--- src/rtl/clk_freq_gen.sv ---
// Four free-running clock dividers plus a debounced push-button that steps the
// 2-bit speed selector feeding the downstream clock mux.
module clk_freq_gen #(
    parameter int DIV0       = 25_000_000,
    parameter int DIV1       = 12_500_000,
    parameter int DIV2       = 2_500_000,
    parameter int DIV3       = 250_000,
    parameter int DEB_CYCLES = 1_000_000
) (
    input  logic       clk,
    input  logic       rst_n,
    input  logic       btn_next,
    output logic       clk0,
    output logic       clk1,
    output logic       clk2,
    output logic       clk3,
    output logic [1:0] sel,
    output logic       sel_changed
);

    function automatic int div_of(input int idx);
        case (idx)
            0:       return DIV0;
            1:       return DIV1;
            2:       return DIV2;
            default: return DIV3;
        endcase
    endfunction

    logic [3:0] clk_div;

    // Each divider owns its own counter width so small ratios stay small.
    for (genvar i = 0; i < 4; i++) begin : g_div
        localparam int           DIV  = div_of(i);
        localparam int           W    = $clog2(DIV) + 1;
        localparam logic [W-1:0] LAST = W'(DIV - 1);

        logic [W-1:0] cnt_q;
        logic [W-1:0] cnt_d;
        logic         clk_q;
        logic         clk_d;

        always_comb begin
            cnt_d = cnt_q + W'(1);
            clk_d = clk_q;
            if (cnt_q == LAST) begin
                cnt_d = '0;
                clk_d = ~clk_q;
            end
        end

        // NOTE: state flops use non-blocking assignments so every register
        // samples the pre-edge value of its neighbours, independent of block order.
        always_ff @(posedge clk or negedge rst_n) begin
            if (!rst_n) begin
                cnt_q <= '0;
                clk_q <= 1'b0;
            end else begin
                cnt_q <= cnt_d;
                clk_q <= clk_d;
            end
        end

        assign clk_div[i] = clk_q;
    end

    assign clk0 = clk_div[0];
    assign clk1 = clk_div[1];
    assign clk2 = clk_div[2];
    assign clk3 = clk_div[3];

    localparam int            DW       = $clog2(DEB_CYCLES) + 1;
    localparam logic [DW-1:0] DEB_LAST = DW'(DEB_CYCLES - 1);

    logic          s1_q;
    logic          s2_q;
    logic          stable_q;
    logic          stable_d;
    logic [DW-1:0] dcnt_q;
    logic [DW-1:0] dcnt_d;
    logic [1:0]    sel_q;
    logic [1:0]    sel_d;
    logic          sel_changed_q;
    logic          sel_changed_d;

    // The selector steps on the same edge that the debounced level rises.
    always_comb begin
        stable_d      = stable_q;
        dcnt_d        = '0;
        sel_d         = sel_q;
        sel_changed_d = 1'b0;
        if (s2_q != stable_q) begin
            if (dcnt_q == DEB_LAST) begin
                stable_d = s2_q;
                if (s2_q) begin
                    sel_d         = sel_q + 2'd1;
                    sel_changed_d = 1'b1;
                end
            end else begin
                dcnt_d = dcnt_q + DW'(1);
            end
        end
    end

    always_ff @(posedge clk or negedge rst_n) begin
        if (!rst_n) begin
            s1_q          <= 1'b0;
            s2_q          <= 1'b0;
            stable_q      <= 1'b0;
            dcnt_q        <= '0;
            sel_q         <= 2'b00;
            sel_changed_q <= 1'b0;
        end else begin
            s1_q          <= btn_next;
            s2_q          <= s1_q;
            stable_q      <= stable_d;
            dcnt_q        <= dcnt_d;
            sel_q         <= sel_d;
            sel_changed_q <= sel_changed_d;
        end
    end

    assign sel         = sel_q;
    assign sel_changed = sel_changed_q;

endmodule
--- config.mk ---
export PLATFORM = ihp-sg13g2
export DESIGN_NAME = clk_freq_gen
export DESIGN_NICKNAME = d
export VERILOG_FILES = /design/src/rtl/clk_freq_gen.sv
export SDC_FILE = /design/constraint.sdc
export NUM_CORES = 1
export LEC_CHECK = 0
export BUFFER_PORTS_ARGS = -buffer_cell sg13g2_buf_4
export CAP_MARGIN = 20
export CELL_PAD_IN_SITES_DETAIL_PLACEMENT = 0
export CELL_PAD_IN_SITES_GLOBAL_PLACEMENT = 1
export CORE_MARGIN = 22
export CORE_UTILIZATION = 55
export DETAILED_ROUTE_END_ITERATION = 10
export PLACE_DENSITY_LB_ADDON = 0.1
export RECOVER_POWER = 25
export SYNTH_ARGS = -nofsm -noshare
export SYNTH_HDL_FRONTEND = slang
export SYNTH_SLANG_ARGS = --single-unit
--- constraint.sdc ---
create_clock -name clk -period 3.06 [get_ports clk]
set_input_delay 0.153 -clock clk [delete_from_list [all_inputs] [get_ports clk]]
set_output_delay 0.153 -clock clk [all_outputs]
set_load 0.02 [all_outputs]
--- ihp-sg13g2_excerpts/config.mk ---
# Some lines of ihp-sg13g2/config.mk
# The design's config.mk overrides what is set with ?=.
export DONT_USE_CELLS += \
sg13g2_lgcp_1 \
sg13g2_sighold \
sg13g2_slgcp_1 \
sg13g2_dfrbp_2
export IO_PLACER_V ?= Metal2
export IO_PLACER_H ?= Metal3
export MIN_ROUTING_LAYER    ?= Metal2
export MAX_ROUTING_LAYER    ?= Metal5
--- ihp-sg13g2_excerpts/tech.lef ---
# Some lines of ihp-sg13g2/lef/sg13g2_tech.lef
LAYER Metal1
  TYPE ROUTING ;
  DIRECTION HORIZONTAL ;
  PITCH 0.42 ;
  WIDTH 0.16 ;
END Metal1
LAYER Metal2
  TYPE ROUTING ;
  DIRECTION VERTICAL ;
  PITCH 0.48 ;
  WIDTH 0.20 ;
END Metal2
LAYER Metal3
  TYPE ROUTING ;
  DIRECTION HORIZONTAL ;
  PITCH 0.42 ;
  WIDTH 0.20 ;
END Metal3
LAYER Metal4
  TYPE ROUTING ;
  DIRECTION VERTICAL ;
  PITCH 0.48 ;
  WIDTH 0.20 ;
END Metal4
LAYER Metal5
  TYPE ROUTING ;
  DIRECTION HORIZONTAL ;
  PITCH 0.42 ;
  WIDTH 0.20 ;
END Metal5
# Some lines of ihp-sg13g2/lef/sg13g2_stdcell.lef
SITE CoreSite
  CLASS CORE ;
  SIZE 0.48 BY 3.78 ;
END CoreSite
--- ihp-sg13g2_excerpts/setRC.tcl ---
# Some lines of ihp-sg13g2/setRC.tcl
# Resistance in kohm and capacitance in pF, per um of wire. Final timing uses extracted values instead.
set_layer_rc -layer Metal2 -resistance 2.53519E-03 -capacitance 1.69121E-04
set_layer_rc -layer Metal3 -resistance 1.54329E-03 -capacitance 1.82832E-04
set_layer_rc -layer Metal4 -resistance 6.31424E-04 -capacitance 1.66454E-04
set_layer_rc -layer Metal5 -resistance 6.84051E-04 -capacitance 8.57431E-05
set_wire_rc -signal -resistance 2.07259E-03 -capacitance 1.73072E-04
set_wire_rc -clock -resistance 2.48603E-03 -capacitance 1.44812E-04
--- ihp-sg13g2_excerpts/cells.lib ---
/* Excerpt of the cell library that the flow read, with its values unchanged. Cells: for some kinds
   of gate, the type with the most instances after synthesis of the first run. Some cells of the
   worst setup path after layout of the first run are included. Delay tables are given for some arcs
   of that path, cut to the rows and columns near its slews and loads. The other tables are samples,
   cut to their first index points. Other cells, attributes and tables are omitted. */
/* ihp-sg13g2/lib/sg13g2_stdcell_typ_1p20V_25C.lib */
library (sg13g2_stdcell_typ_1p20V_25C) {
  delay_model : table_lookup;
  capacitive_load_unit (1,pf);
  leakage_power_unit : "1pW";
  time_unit : "1ns";
  voltage_unit : "1V";
  input_threshold_pct_fall : 50;
  input_threshold_pct_rise : 50;
  nom_temperature : 25;
  nom_voltage : 1.2;
  output_threshold_pct_fall : 50;
  output_threshold_pct_rise : 50;
  slew_lower_threshold_pct_fall : 20;
  slew_lower_threshold_pct_rise : 20;
  slew_upper_threshold_pct_fall : 80;
  slew_upper_threshold_pct_rise : 80;
  operating_conditions (sg13g2_stdcell_typ_1p20V_25C) {
    process : 1;
    temperature : 25;
    voltage : 1.2;
  }
  lu_table_template (TIMING_DELAY_7x7ds1) {
    variable_1 : input_net_transition;
    variable_2 : total_output_net_capacitance;
  }
  power_lut_template (passive_POWER_7x1ds1) {
    variable_1 : input_transition_time;
  }
  cell (sg13g2_a21oi_1) {
    area : 9.072;
    pin (Y) {
      direction : "output";
      function : "!((A1*A2)+B1)";
      timing () {
        related_pin : "A2";
        timing_sense : negative_unate;
        timing_type : combinational;
        cell_rise (TIMING_DELAY_7x7ds1) {
          index_1 ("0.0186, 0.0966");
          index_2 ("0.001, 0.0234");
          values ( \
            "0.0549455, 0.186451", \
            "0.0831245, 0.219637" \
          );
        }
      }
    }
    pin (A1) {
      direction : "input";
      capacitance : 0.00301392;
      rise_capacitance : 0.00298592;
      fall_capacitance : 0.00304192;
    }
    pin (A2) {
      direction : "input";
      capacitance : 0.00304949;
      rise_capacitance : 0.00309582;
      fall_capacitance : 0.00300316;
    }
    pin (B1) {
      direction : "input";
      capacitance : 0.00287829;
      rise_capacitance : 0.0029488;
      fall_capacitance : 0.00280779;
    }
  }
  cell (sg13g2_buf_1) {
    area : 7.2576;
    cell_leakage_power : 110.317;
    pin (X) {
      direction : "output";
      function : "A";
      timing () {
        related_pin : "A";
        timing_sense : positive_unate;
        timing_type : combinational;
        cell_fall (TIMING_DELAY_7x7ds1) {
          index_1 ("0.0966, 0.174");
          index_2 ("0.0234, 0.039");
          values ( \
            "0.142136, 0.177085", \
            "0.163464, 0.198522" \
          );
        }
      }
    }
    pin (A) {
      direction : "input";
      capacitance : 0.00226339;
      rise_capacitance : 0.00229273;
      fall_capacitance : 0.00223405;
    }
  }
  cell (sg13g2_dfrbpq_1) {
    area : 48.9888;
    cell_leakage_power : 510.516;
    pin (Q) {
      direction : "output";
      function : "IQ";
      timing () {
        related_pin : "CLK";
        timing_sense : non_unate;
        timing_type : rising_edge;
        cell_rise (TIMING_DELAY_7x7ds1) {
          index_1 ("0.0186, 0.0966");
          index_2 ("0.0234, 0.039");
          values ( \
            "0.221556, 0.264872", \
            "0.259702, 0.303134" \
          );
        }
      }
    }
    pin (CLK) {
      direction : "input";
      capacitance : 0.00276968;
      rise_capacitance : 0.00296935;
      fall_capacitance : 0.00253673;
      internal_power () {
        rise_power (passive_POWER_7x1ds1) {
          index_1 ("0.0186, 0.0966");
          values ( \
            "0.0110468, 0.0106605" \
          );
        }
      }
    }
    pin (D) {
      direction : "input";
      capacitance : 0.00141962;
      rise_capacitance : 0.00140953;
      fall_capacitance : 0.00142972;
    }
    pin (RESET_B) {
      direction : "input";
      capacitance : 0.00508666;
      rise_capacitance : 0.00509659;
      fall_capacitance : 0.00507838;
    }
    ff (IQ,IQN) {
      clear : "RESET_B'";
      clocked_on : "CLK";
      next_state : "D";
    }
  }
  cell (sg13g2_nand4_1) {
    area : 10.8864;
    cell_leakage_power : 91.5718;
    pin (Y) {
      direction : "output";
      function : "!(A*B*C*D)";
      timing () {
        related_pin : "A";
        timing_sense : negative_unate;
        timing_type : combinational;
        cell_fall (TIMING_DELAY_7x7ds1) {
          index_1 ("0.0966, 0.174");
          index_2 ("0.0234, 0.039");
          values ( \
            "0.269501, 0.392465", \
            "0.302745, 0.426483" \
          );
        }
      }
    }
    pin (A) {
      direction : "input";
      capacitance : 0.00287103;
      rise_capacitance : 0.00290247;
      fall_capacitance : 0.00283958;
    }
    pin (B) {
      direction : "input";
      capacitance : 0.00301034;
      rise_capacitance : 0.00310698;
      fall_capacitance : 0.00291369;
    }
    pin (C) {
      direction : "input";
      capacitance : 0.00302907;
      rise_capacitance : 0.00313842;
      fall_capacitance : 0.00291972;
    }
    pin (D) {
      direction : "input";
      capacitance : 0.00299934;
      rise_capacitance : 0.00312127;
      fall_capacitance : 0.00287742;
    }
  }
  cell (sg13g2_nor2_1) {
    area : 7.2576;
    cell_leakage_power : 82.9235;
    pin (Y) {
      direction : "output";
      function : "!(A+B)";
    }
    pin (A) {
      direction : "input";
      capacitance : 0.00304068;
      rise_capacitance : 0.00301218;
      fall_capacitance : 0.00306918;
    }
    pin (B) {
      direction : "input";
      capacitance : 0.00291906;
      rise_capacitance : 0.00299277;
      fall_capacitance : 0.00284534;
    }
  }
  cell (sg13g2_or3_1) {
    area : 12.7008;
    pin (X) {
      direction : "output";
      function : "(A+B+C)";
      timing () {
        related_pin : "A";
        timing_sense : positive_unate;
        timing_type : combinational;
        cell_fall (TIMING_DELAY_7x7ds1) {
          index_1 ("0.3294, 0.6408");
          index_2 ("0.001, 0.0234, 0.039");
          values ( \
            "0.206622, 0.286128, 0.324857", \
            "0.24427, 0.330144, 0.37013" \
          );
        }
      }
      timing () {
        related_pin : "B";
        timing_sense : positive_unate;
        timing_type : combinational;
        cell_fall (TIMING_DELAY_7x7ds1) {
          index_1 ("0.0186, 0.0966, 0.174");
          index_2 ("0.001, 0.0234");
          values ( \
            "0.128107, 0.203094", \
            "0.156272, 0.231527", \
            "0.177169, 0.254006" \
          );
        }
      }
    }
    pin (A) {
      direction : "input";
      capacitance : 0.00259423;
      rise_capacitance : 0.00260481;
      fall_capacitance : 0.00258366;
    }
    pin (B) {
      direction : "input";
      capacitance : 0.00252763;
      rise_capacitance : 0.00256438;
      fall_capacitance : 0.00249088;
    }
    pin (C) {
      direction : "input";
      capacitance : 0.00240308;
      rise_capacitance : 0.00249939;
      fall_capacitance : 0.00230678;
    }
  }
  cell (sg13g2_xnor2_1) {
    area : 14.5152;
    cell_leakage_power : 194.767;
    pin (Y) {
      direction : "output";
      function : "!(A^B)";
    }
    pin (A) {
      direction : "input";
      capacitance : 0.00562179;
      rise_capacitance : 0.00565498;
      fall_capacitance : 0.0055886;
    }
    pin (B) {
      direction : "input";
      capacitance : 0.00508831;
      rise_capacitance : 0.00510961;
      fall_capacitance : 0.00506701;
    }
  }
}
# After elaboration in Yosys (flattened, before gate mapping)
# Index checks and enable logic that the tools add are counted.
[totals] register_bits=124 inputBits=3 output_inout_bits=7 wordCells=41
[op_classes] n_addsub=6 n_eq_ne=6 mux=9 n_bitwise=4 reduce_logical=2
[ops] op="21-bit two-way mux" n=2
[ops] op="26-bit by 1-bit adder with 26-bit output (second input constant)" n=1
[ops] op="26-bit by 25-bit equality test with 1-bit output (second input constant)" n=1
[ops] op="26-bit two-way mux" n=1
[ops] op="25-bit by 1-bit adder with 25-bit output (second input constant)" n=1
[ops] op="25-bit by 24-bit equality test with 1-bit output (second input constant)" n=1
[ops] op="25-bit two-way mux" n=1
[ops] op="23-bit by 1-bit adder with 23-bit output (second input constant)" n=1
[ops] op="23-bit by 22-bit equality test with 1-bit output (second input constant)" n=1
[ops] op="23-bit two-way mux" n=1
[ops] op="21-bit by 1-bit adder with 21-bit output (second input constant)" n=1
[ops] op="21-bit by 20-bit equality test with 1-bit output (second input constant)" n=1
[ops] op="19-bit by 1-bit adder with 19-bit output (second input constant)" n=1
[ops] op="19-bit by 18-bit equality test with 1-bit output (second input constant)" n=1
[ops] op="19-bit two-way mux" n=1
[ops] op="1-bit NOT" n=4
[ops] op="1-bit two-way mux" n=3
[ops] op="3-bit AND reduction" n=1
[ops] op="2-bit by 1-bit adder with 2-bit output (second input constant)" n=1
[ops] op="2-bit AND reduction" n=1
[ops] op="1-bit inequality test" n=1

# Longest topological paths before layout
# Gate-level depths: netlist of the first run.
[depth] word_depth=3 depth_mapped=8 depth_no_buf=4

# Worst setup path after synthesis of the first run
# No wires, ideal clock.
[synth_path] kind="flip-flop to flip-flop" from="register dcnt_q[0]" to="register stable_q" arrival_ns=1.058 required_ns=2.938 path_slack_ns=1.880 path_stages_with_launch=7 path_buffers=2 period_less_slack_ns=1.180 path_cell_list="dfrbpq_1 -> buf_8 -> and4_1 -> buf_8 -> nand3_1 -> nor3_2 -> mux2_1"
[synth_between] elab_chain_len=2
[synth_rtl] item="start: declaration" line="79" rtl="logic [DW-1:0] dcnt_q;"
[synth_rtl] item="start signal: assignment" line="117" rtl="dcnt_q <= dcnt_d;"
[synth_rtl] item="21-bit by 20-bit equality test with 1-bit output" line="93" rtl="if (dcnt_q == DEB_LAST) begin"
[synth_rtl] item="2-bit AND reduction (no source line)"
[synth_rtl] item="end signal: assignment" line="116" rtl="stable_q <= stable_d;"
[synth_rtl] item="end: declaration" line="77" rtl="logic stable_q;"
# Every way passes these cells.
# A chain may end at the register's enable or synchronous reset.

# Worst setup path in the final report of the first run
[layout_path] from="register g_div[1].cnt_q[0]" to="register g_div[1].cnt_q[21]"
[layout_between] elab_chain_len=2 elab_cells_between_ends=3 cone_classes="1 x add/sub; 1 x eq/ne; 1 x mux"
[layout_rtl] item="start: declaration" line="38" rtl="logic [W-1:0] cnt_q;"
[layout_rtl] item="start signal: assignment" line="59" rtl="cnt_q <= cnt_d;"
[layout_rtl] item="25-bit by 1-bit adder with 25-bit output / 25-bit by 24-bit equality test with 1-bit output (equally long branches)" line="44, 46"
[layout_rtl] item="25-bit two-way mux *" line="46" rtl="if (cnt_q == LAST) begin"
[layout_rtl] item="net g_div[1].cnt_d[21]" line="39" rtl="logic [W-1:0] cnt_d;"
# The timed path passes the listed nets; every way through them passes the cells marked *.

# The excerpt's cells in the synthesized netlist of the first run
[synth_cells_by_type] cell_type="dfrbpq_1" n=124 area_um2=6074.6
[synth_cells_by_type] cell_type="xnor2_1" n=58 area_um2=841.9
[synth_cells_by_type] cell_type="nor2_1" n=44 area_um2=319.3
[synth_cells_by_type] cell_type="nand4_1" n=43 area_um2=468.1
[synth_cells_by_type] cell_type="buf_1" n=28 area_um2=203.2
[synth_cells_by_type] cell_type="a21oi_1" n=22 area_um2=199.6
[synth_cells_by_type] cell_type="or3_1" n=16 area_um2=203.2
[synth_cells_by_type] cell_type="types not in the excerpt (22)" n=266 area_um2=2826.8
[synth_cells_by_type] cell_type="total" n=601 area_um2=11136.8

# Slew, load and delay along the final worst setup path of the first run
# Extracted parasitics: loads include the wires, and delays are computed at the effective capacitance, not at the whole load.
[layout_path_start] kind="flip-flop to flip-flop" launch_clock_arrival_ns=0.3576
[layout_arcs] cell_type="dfrbpq_1" pins="CLK -> Q" edges="rise -> rise" wire_delay_in_ns=0.0000 input_transition_ns=0.0236 load_cap_pF=0.0291 arc_delay_ns=0.2398
[layout_arcs] cell_type="nand4_1" pins="A -> Y" edges="rise -> fall" wire_delay_in_ns=0.0002 input_transition_ns=0.1238 load_cap_pF=0.0355 arc_delay_ns=0.3765
[layout_arcs] cell_type="or3_1" pins="A -> X" edges="fall -> fall" wire_delay_in_ns=0.0006 input_transition_ns=0.4079 load_cap_pF=0.0297 arc_delay_ns=0.3128
[layout_arcs] cell_type="buf_1" pins="A -> X" edges="fall -> fall" wire_delay_in_ns=0.0003 input_transition_ns=0.1153 load_cap_pF=0.0311 arc_delay_ns=0.1644
[layout_arcs] cell_type="or3_1" pins="B -> X" edges="fall -> fall" wire_delay_in_ns=0.0003 input_transition_ns=0.1024 load_cap_pF=0.0042 arc_delay_ns=0.1686
[layout_arcs] cell_type="a21oi_1" pins="A2 -> Y" edges="fall -> rise" wire_delay_in_ns=0.0000 input_transition_ns=0.0374 load_cap_pF=0.0020 arc_delay_ns=0.0676
[layout_capture] arrival_ns=1.6887 required_ns=3.2918 path_slack_ns=1.6031

==> results of run 1 <==
==> cell type report <==
| type | count | area, µm² | share of cell area |
|---|---|---|---|
| Multi-Input combinational cell | 407 | 4490 | 0.357 |
| Timing Repair Buffer | 41 | 352 | 0.0280 |
| Clock inverter | 4 | 21.8 | 0.00173 |
| Clock buffer | 49 | 1500 | 0.120 |
| Inverter | 23 | 125 | 0.00996 |
| Sequential cell | 124 | 6070 | 0.483 |
==> worst max-delay path: stages, from the launching register on <==
cell,delay (ps)
dfrbpq_1,240
nand4_1,380
or3_1,310
buf_1,160
or3_1,170
a21oi_1,70
==> what timing repair did <==
item                                   CTS  global route
hold buffers                             2             0
setup buffers                            0             0
endpoints found under the hold margin    5             0
==> report_power, final <==
part | switching (W) | internal, W | total [W]
Clock | 0.000600 | 0.00155 | 0.00215
Sequential | 0.00000293 | 0.00218 | 0.00218
Combinational | 0.0000258 | 0.00000826 | 0.0000341
==> synth_stat cells (all sizes together), types with 4 or more instances <==
library cell and instances:
a21oi 22, and2 9, and3 7, and4 16, buf 47, dfrbpq 124
inv 23, mux2 5, nand2 33, nand3 38, nand3b 7, nand4 43
nor2 44, nor2b 7, nor3 11, nor4 27, o21ai 26, or3 16
or4 4, xnor2 58, xor2 29
==> worst max-delay path by stage <==
stage / startpoint / endpoint / slack (ps) / cells past startpoint
2_1_floorplan: dcnt_q[0] / stable_q / 1880 / 6
3_3_place_gp: g_div[0].cnt_q[0] / clk0 / 1630 / 5
3_5_place_dp: g_div[0].cnt_q[0] / clk0 / 1610 / 5
4_1_cts: g_div[0].cnt_q[0] / clk0 / 1610 / 5
5_1_grt: dcnt_q[9] / dcnt_q[18] / 1450 / 4
6_report: g_div[1].cnt_q[0] / g_div[1].cnt_q[21] / 1600 / 5
==> metal layers <==
layer   global-route usage  routed length, µm  share of wire
Metal2               0.156               8250           0.54
Metal3               0.102               6820           0.45
Metal4                   0                213          0.014
Metal5                   0                  0              0
==> stage by stage <==
| step | hold WS [ps] | instance area [µm²] | instances | util | setup slack, ps |
|---|---|---|---|---|---|
| 2_1_floorplan | 184 | 11100 | 601 | - | 1880 |
| 6_report | 199 | 12600 | 648 | 0.633 | 1600 |
| 3_5_place_dp | 192 | 11000 | 593 | 0.556 | 1610 |
| 3_3_place_gp | 188 | 11000 | 593 | 0.556 | 1630 |
| 5_1_grt | 187 | 12600 | 648 | 0.633 | 1450 |
| 4_1_cts | 197 | 12600 | 648 | 0.634 | 1610 |
==> kinds of logic (layout without fill, tap and decap cells) <==
family / Yosys count / after routing / share of synthesized area
AND/OR/NAND/NOR: 265 / 265 / 0.240
flip-flops: 124 / 124 / 0.545
buffers and inverters: 70 / 117 / 0.0512
XOR/XNOR: 87 / 87 / 0.113
AO/OA/AOI/OAI: 50 / 50 / 0.0414
multiplexers: 5 / 5 / 0.00815
==> flow_metrics.py, run 1 <==
metrics = {
    "outcome": {
        "status": "complete, but fails checks",
        "violations": "fanout limit",
    },
    "drt": {
        "wirelength_um": 15300,
        "drt_iter0_markers": 199,
        "route.detailed.drc": 0,
        "post_drt_via_cell_ratio": 6.65,
        "dr.pass1.iters": 4,
        "vias": 4312,
        "ant_nets": 0,
        "wl_per_cell_um": 23.6,
    },
    "clock_network": {
        "htree_levels": 5,
        "clk_latency_ps": 360,
        "clock_tree.root_cell": "buf_8",
        "clock_sinks": 124,
        "cts_buffer_depth": 3,
        "cts_repair_resize_count": 0,
        "path_clk_slew_ps": 20,
        "cts_tree": "built",
        "cts_buffers": 49,
    },
    "layout": {
        "final_common_cell": "dfrbpq_1",
        "num_antenna_cells": 0,
        "regMostFlops": "g_div.cnt_q",
        "fin_nets": 649,
        "final_cell_mix": "dfrbpq_1 (124), xnor2_1 (58), nor2_1 (44), nand4_1 (43), nand3_1 (38)",
        "nFillCells": 951,
        "syn2layout_area_growth_pct": 12.9,
        "drive_above_1_share": 0.0926,
        "largest_reg_flops": 93,
    },
    "min_path": {
        "hp-class": "flop to flop",
        "hold_end": "s2_q",
        "min_path_cells": 0,
        "holdCritStartpoint": "s1_q",
    },
    "timing": {
        "setup_viol": 0,
        "slew_headroom": 0.826,
        "clock_skew_ps": 7.61,
        "min_period_ps": 1460,
        "max_freq_ghz": 0.686,
        "period_share": 0.476,
        "finalHoldViolCount": 0,
        "drv_fanout": 1,
        "rsz0062_at_grt": "no",
        "worst_pin_slew_ps": 436,
        "tns_ps": 0,
        "slew_violations": 0,
    },
    "power_and_ir_drop": {
        "power.total_w": 0.00437,
        "peakVddDrop_v": 0.00517,
        "power_density_nw_per_um2": 347,
        "p_leak_nw": 541,
    },
    "global_route": {
        "grt_pass1_vias": 4526,
        "grt_start_max_net_pins": 17,
        "overflow": 0,
        "antenna_found_initial": 0,
        "grt_pass1_wl_um": 26200,
        "grt_use_total": 0.0631,
    },
    "die": {
        "core_um2": 19900,
        "start_util": 0.560,
        "taps": 0,
        "rows": 37,
        "ioPinCount": 10,
        "die_y_um": 186,
        "die_area_um2": 34700,
        "die_w_um": 186,
    },
    "critical_path": {
        "critPathRequiredTime_ps": 3290,
        "cp-start-kind": "flop",
        "critPathCaptureType": "flop",
        "arrival_ps": 1690,
        "critPathMaxFanout": 8,
        "reg2reg_depth": 5,
        "r2r_setup_slack_ps": 1600,
        "r2r_end": "g_div[1].cnt_q[21]",
        "reg2reg_from": "g_div[1].cnt_q[0]",
        "worstSetupPathType": "flop to flop",
    },
    "placement": {
        "hpwlAfterDp_um": 10600,
        "gp_congestion": 0.459,
        "port_buffers": 9,
    },
    "synthesis": {
        "ys_seq_area_frac": 0.545,
        "ys.warnings.count": 1,
        "syn_nets": 604,
        "synthFlopType": "dfrbpq_1",
        "netlist-cell-type-count": 29,
        "synth.area.top_cells": "dfrbpq_1 (55%), xnor2_1 (7.6%), nand4_1 (4.2%), xor2_1 (3.8%), nand3_1 (3.1%)",
        "synthCells": 601,
        "netlist_area_um2": 11100,
        "ys_ff_latch": 124,
        "synth_top_area_cell": "dfrbpq_1",
        "synth_top_area_share": 0.545,
        "syn_area_per_cell_um2": 18.5,
    },
    "job": {
        "maxCapViolCount": 0,
    },
}
(Power assumes the default switching activity.)
==> inputs of run 2 (changes only) <==
Settings changed: ABC_AREA set to 1, CORE_UTILIZATION 55 to 50.
Clock period 3.06 ns to 1.4 ns, I/O delays scaled along.
==> flow_metrics.py, run 2 <==
metrics = {
    "die": {
        "ioPinCount": 10,
        "core_um2": 20100,
        "start_util": 0.517,
        "taps": 0,
        "die_y_um": 188,
        "die_area_um2": 35500,
        "die_w_um": 188,
        "rows": 37,
    },
    "synthesis": {
        "synthCells": 605,
        "ys_ff_latch": 124,
        "netlist_area_um2": 10400,
        "synthFlopType": "dfrbpq_1",
        "yosysMostFrequentCell": "dfrbpq_1",
        "netlist-cell-type-count": 28,
        "ys.warnings.count": 1,
        "synth_top_area_share": 0.584,
        "ys_seq_area_frac": 0.584,
        "syn_area_per_cell_um2": 17.2,
        "synthTopCellsByCount": "dfrbpq_1 (124), inv_1 (87), nor2_1 (82), nand2_1 (53), nor3_1 (49)",
        "syn_nets": 608,
        "synth.area.top_cells": "dfrbpq_1 (58%), nor2_1 (5.7%), xnor2_1 (4.9%), inv_1 (4.5%), nor3_1 (4.3%)",
        "synth_top_area_cell": "dfrbpq_1",
    },
    "layout": {
        "drive_above_1_share": 0.231,
        "num_antenna_cells": 0,
        "syn2layout_area_growth_pct": 32.1,
        "final_common_cell": "buf_1",
        "regMostFlops": "g_div.cnt_q",
        "largest_reg_flops": 93,
        "multi_input_area_um2": 4140,
        "fin_util": 0.683,
        "fin_nets": 840,
        "final-seq-area_um2": 6090,
        "final_cell_mix": "buf_1 (150), dfrbpq_1 (116), inv_1 (85), nor2_1 (66), nand2_1 (39)",
        "nFillCells": 920,
    },
    "critical_path": {
        "path_cells": "nand3_1 -> nor3_2 -> nand2_2 -> nor2b_2 -> nand2_2 -> nor3_2 -> nand3_1 -> nand2b_1 -> nor3_2 -> buf_2 -> buf_2 -> a21oi_2 -> nor2_2",
        "critPathBufInv": 2,
        "cp_num_cells": 13,
        "max_stage_delay_ps": 180,
        "critPathMaxFanout": 4,
        "arrival_ps": 1810,
        "cp_common_cell": "nor3_2",
        "worstSetupPathType": "flop to flop",
        "reg2reg_depth": 13,
        "cp-start-kind": "flop",
        "critPathRequiredTime_ps": 1640,
        "crit_family": "simple AND/OR/NAND/NOR gates",
        "critPathCaptureType": "flop",
        "slowest_stage": "dfrbpq_2",
    },
    "clock_network": {
        "path_clk_slew_ps": 20,
        "clock_tree.root_cell": "buf_8",
        "htree_levels": 5,
        "clock_sinks": 124,
        "cts_buffer_depth": 3,
        "cts_tree": "built",
        "clk_latency_ps": 360,
        "cts_buffers": 49,
    },
    "power_and_ir_drop": {
        "peakVddDrop_v": 0.0127,
        "power_density_nw_per_um2": 695,
        "p_leak_nw": 502,
    },
    "timing": {
        "tns_ps": -3040,
        "worst_pin_slew_ps": 386,
        "period_share": 1.12,
        "finalWorstSetupSlack_ps": -167,
        "setup_viol": 36,
        "max_freq_ghz": 0.638,
        "finalHoldViolCount": 0,
        "slew_headroom": 0.846,
        "rsz0062_at_grt": "yes",
        "drv_fanout": 1,
        "slew_violations": 0,
        "min_period_ps": 1570,
        "clock_skew_ps": 6.64,
    },
    "placement": {
        "hpwlAfterDp_um": 11100,
        "port_buffers": 9,
        "gp_congestion": 0.473,
    },
    "drt": {
        "wl_per_cell_um": 19.6,
        "drt_iter0_markers": 157,
        "post_drt_via_cell_ratio": 5.61,
        "vias": 4718,
        "route.detailed.drc": 0,
        "ant_nets": 0,
        "dr.pass1.iters": 4,
        "wirelength_um": 16500,
    },
    "global_route": {
        "grt_pass1_vias": 4970,
        "grt_pass1_wl_um": 28000,
        "grt_start_max_net_pins": 17,
        "overflow": 0,
        "antenna_found_initial": 0,
        "grt_use_total": 0.0646,
    },
    "min_path": {
        "hp-class": "primary input to async pin",
    },
    "job": {
        "maxCapViolCount": 0,
    },
    "outcome": {
        "status": "complete, but fails checks",
        "violations": "fanout limit, setup timing",
    },
}
run 2: changes by cell type after synthesis, sizes merged, moves of 16 or more:
cell   before  now
nor3       11   60
nor2       44   89
inv        23   88
nand2      33   62
xnor2      58   35
buf        47    3
o21ai      26    8
or3        16    0
nand4      43   17
run 2: logic make-up (layout without fill, tap and decap cells):
group	after synthesis	after routing	synth area share
buf+inv	91	327	0.0485
xor+xnor	50	50	0.0697
compound gates	26	26	0.0237
simple gates	314	314	0.275
flops	124	124	0.584
run 2: worst paths after layout:
| kind | end | start | slack [ps] |
|---|---|---|---|
| hold reg to reg | s2_q | s1_q | 200 |
| setup reg to reg | g_div[1].cnt_q[23] | g_div[1].cnt_q[0] | -170 |
| max in group asynchronous | clk2 | rst_n | 820 |
| min in group clk | s2_q | s1_q | 200 |
| hold / removal | g_div[0].cnt_q[8] | rst_n | 190 |
| setup / recovery | g_div[1].cnt_q[23] | g_div[1].cnt_q[0] | -170 |
run 2: area by class of cell:
class                   count  area share
flip-flops and latches    124       0.443
clock inverters             4     0.00158
repair buffers            184       0.108
multi-input cells         390       0.301
inverters                  88      0.0358
clock buffers              51       0.110
run 2: report_power, final:
| part | total (W) | internal (W) | switching [W] |
|---|---|---|---|
| combinational | 0.0000828 | 0.0000214 | 0.0000614 |
| clock | 0.00470 | 0.00340 | 0.00130 |
| sequential | 0.00477 | 0.00477 | 0.00000258 |
| total | 0.00956 | 0.00819 | 0.00136 |
run 2: stage by stage:
| stage | cell area (µm²) | instances | power, W | worst slack, ps | hold slack [ps] |
|---|---|---|---|---|---|
| floorplan | 10500 | 605 | 0.00482 | -186 | 102 |
| global placement | 11500 | 732 | 0.00489 | -104 | 166 |
| detailed placement | 11500 | 732 | 0.00489 | -146 | 165 |
| CTS | 13600 | 849 | 0.00962 | -188 | 69.1 |
| global route | 13700 | 841 | 0.00981 | -306 | 200 |
| finish | 13700 | 841 | 0.00956 | -167 | 188 |
run 2: metal layers:
layer   wire length (µm)  vias up  track usage
Metal5                 0        -            0
Metal4               253        0            0
Metal3              7050       65        0.102
Metal2              9150     2098        0.164
Metal1                 -     2555            -
run 2: what timing repair did:
item | in CTS | in global routing
endpoints found under the hold margin | 1 | 0
setup buffers | 63 | 27
pin swaps | 19 | 27
gates resized for setup | 34 | 51
setup endpoints to repair | 37 | 60
hold buffers | 1 | 0
run 2: worst reg2reg max path: cells and delay by family (launching register included):
family	cells	stage delay [ps]
AND/OR/NAND/NOR	10	1000
buffers and inverters	2	210
flip-flops	1	180
AO/OA/AOI/OAI	1	50
==> inputs of run 3 (changes only) <==
Settings changed: CORE_UTILIZATION 50 to 30.
Clock period 1.4 ns to 1.7 ns, I/O delays scaled along.
==> flow_metrics.py, run 3 (synthesis gave the netlist of run 2 again) <==
metrics = {
    "clock_network": {
        "clock_tree.root_cell": "buf_8",
        "cts_buffers": 49,
        "path_clk_slew_ps": 20,
        "cts_buffer_depth": 3,
        "htree_levels": 5,
        "clk_latency_ps": 360,
        "clock_sinks": 124,
        "cts_tree": "built",
    },
    "die": {
        "taps": 0,
        "die_area_um2": 53000,
        "start_util": 0.303,
        "die_y_um": 230,
        "die_w_um": 230,
        "rows": 49,
        "ioPinCount": 10,
        "core_um2": 34400,
    },
    "timing": {
        "finalHoldViolCount": 0,
        "slew_violations": 0,
        "setup_viol": 1,
        "min_period_ps": 1820,
        "rsz0062_at_grt": "yes",
        "slew_headroom": 0.867,
        "finalWorstSetupSlack_ps": -121,
        "tns_ps": -121,
        "max_freq_ghz": 0.549,
        "period_share": 1.07,
        "clock_skew_ps": 3.44,
        "drv_fanout": 1,
        "worst_pin_slew_ps": 334,
    },
    "layout": {
        "final-seq-area_um2": 6090,
        "nFillCells": 2176,
        "final_area_um2": 13300,
        "fin_cells": 811,
        "final_common_cell": "buf_1",
        "fin_nets": 812,
        "regMostFlops": "g_div.cnt_q",
        "num_antenna_cells": 0,
        "drive_above_1_share": 0.168,
        "final_cell_mix": "buf_1 (142), dfrbpq_1 (115), inv_1 (91), nor2_1 (73), nor3_1 (44)",
        "multi_input_area_um2": 3960,
        "fin_util": 0.386,
        "syn2layout_area_growth_pct": 27.5,
        "largest_reg_flops": 93,
    },
    "min_path": {
        "hp-class": "primary input to async pin",
    },
    "critical_path": {
        "critPathRequiredTime_ps": 1940,
        "critPathMaxFanout": 3,
        "cp-start-kind": "flop",
        "arrival_ps": 2060,
        "worstSetupPathType": "flop to flop",
        "reg2reg_depth": 21,
        "critPathCaptureType": "flop",
    },
    "drt": {
        "vias": 4509,
        "ant_nets": 0,
        "wirelength_um": 17000,
        "wl_per_cell_um": 21.0,
        "post_drt_via_cell_ratio": 5.56,
        "drt_iter0_markers": 152,
        "route.detailed.drc": 0,
        "dr.pass1.iters": 4,
    },
    "placement": {
        "hpwlAfterDp_um": 11400,
        "port_buffers": 9,
        "placed_area_um2": 11000,
        "dp_slack_ps": -0.936,
        "dp.cells": 673,
        "gp_congestion": 0.461,
    },
    "global_route": {
        "overflow": 0,
        "grt_pass1_wl_um": 26600,
        "antenna_found_initial": 0,
        "grt_start_max_net_pins": 17,
        "grt_use_total": 0.0426,
        "grt_pass1_vias": 4572,
    },
    "outcome": {
        "status": "complete, but fails checks",
        "violations": "fanout limit, setup timing",
    },
    "power_and_ir_drop": {
        "p_leak_nw": 1390,
        "power_density_nw_per_um2": 594,
        "peakVddDrop_v": 0.00557,
    },
    "job": {
        "maxCapViolCount": 0,
    },
}
==> run 3: cell count changes in the layout (fill, tap and decap cells not counted), sizes merged <==
cell / change
buf: -30
==> run 3: where the power goes <==
part,switching (W),internal (W),total (W)
sequential,0.00000245,0.00393,0.00393
clock,0.00109,0.00279,0.00388
combinational,0.0000502,0.0000174,0.0000677
==> run 3: per-layer routing <==
layer	wire [µm]	vias up	global-route usage
Metal1	-	2491	-
Metal5	0	-	0
Metal4	96	0	0
Metal3	7380	32	0.0719
Metal2	9530	1986	0.102
==> run 3: layout make-up <==
| type | instances | area share |
|---|---|---|
| Clock buffer | 49 | 0.113 |
| Clock inverter | 4 | 0.00164 |
| Timing Repair Buffer | 156 | 0.0911 |
| Inverter | 88 | 0.0362 |
| Sequential cell | 124 | 0.459 |
| Multi-Input combinational cell | 390 | 0.299 |
==> run 3: worst paths after layout <==
check                                      to  slack, ps               from
setup / recovery            g_div[0].cnt_q[3]       -120  g_div[0].cnt_q[0]
hold / removal             g_div[0].cnt_q[13]        160              rst_n
setup reg to reg            g_div[0].cnt_q[3]       -120  g_div[0].cnt_q[0]
hold reg to reg                          s2_q        190               s1_q
max in group asynchronous   g_div[1].cnt_q[0]       1090              rst_n
min in group clk                         s2_q        190               s1_q
==> run 3: critical path, cell delays in order (launching register included) <==
cell	delay (ps)
dfrbpq_2	200
nand2_2	70
buf_1	90
buf_1	80
buf_1	60
buf_1	70
buf_1	70
buf_1	70
buf_1	70
buf_1	60
buf_1	70
buf_1	70
buf_1	70
buf_1	70
buf_1	70
buf_1	80
buf_1	70
buf_1	70
buf_1	60
buf_1	70
o21ai_1	80
nor2b_1	100
==> run 3: repair_timing <==
action | CTS | global route
endpoints found under the setup margin | 1 | 30
resized for setup | 0 | 41
hold buffers | 1 | 0
setup buffers | 1 | 84
endpoints found under the hold margin | 1 | 0
pin swaps | 1 | 32
==> run 3: per-stage QoR <==
stage	power (W)	hold slack (ps)
finish	0.00788	162
global route	0.00812	198
CTS	0.00795	83.5
detailed placement	0.00402	180
global placement	0.00402	180
floorplan	0.00396	117
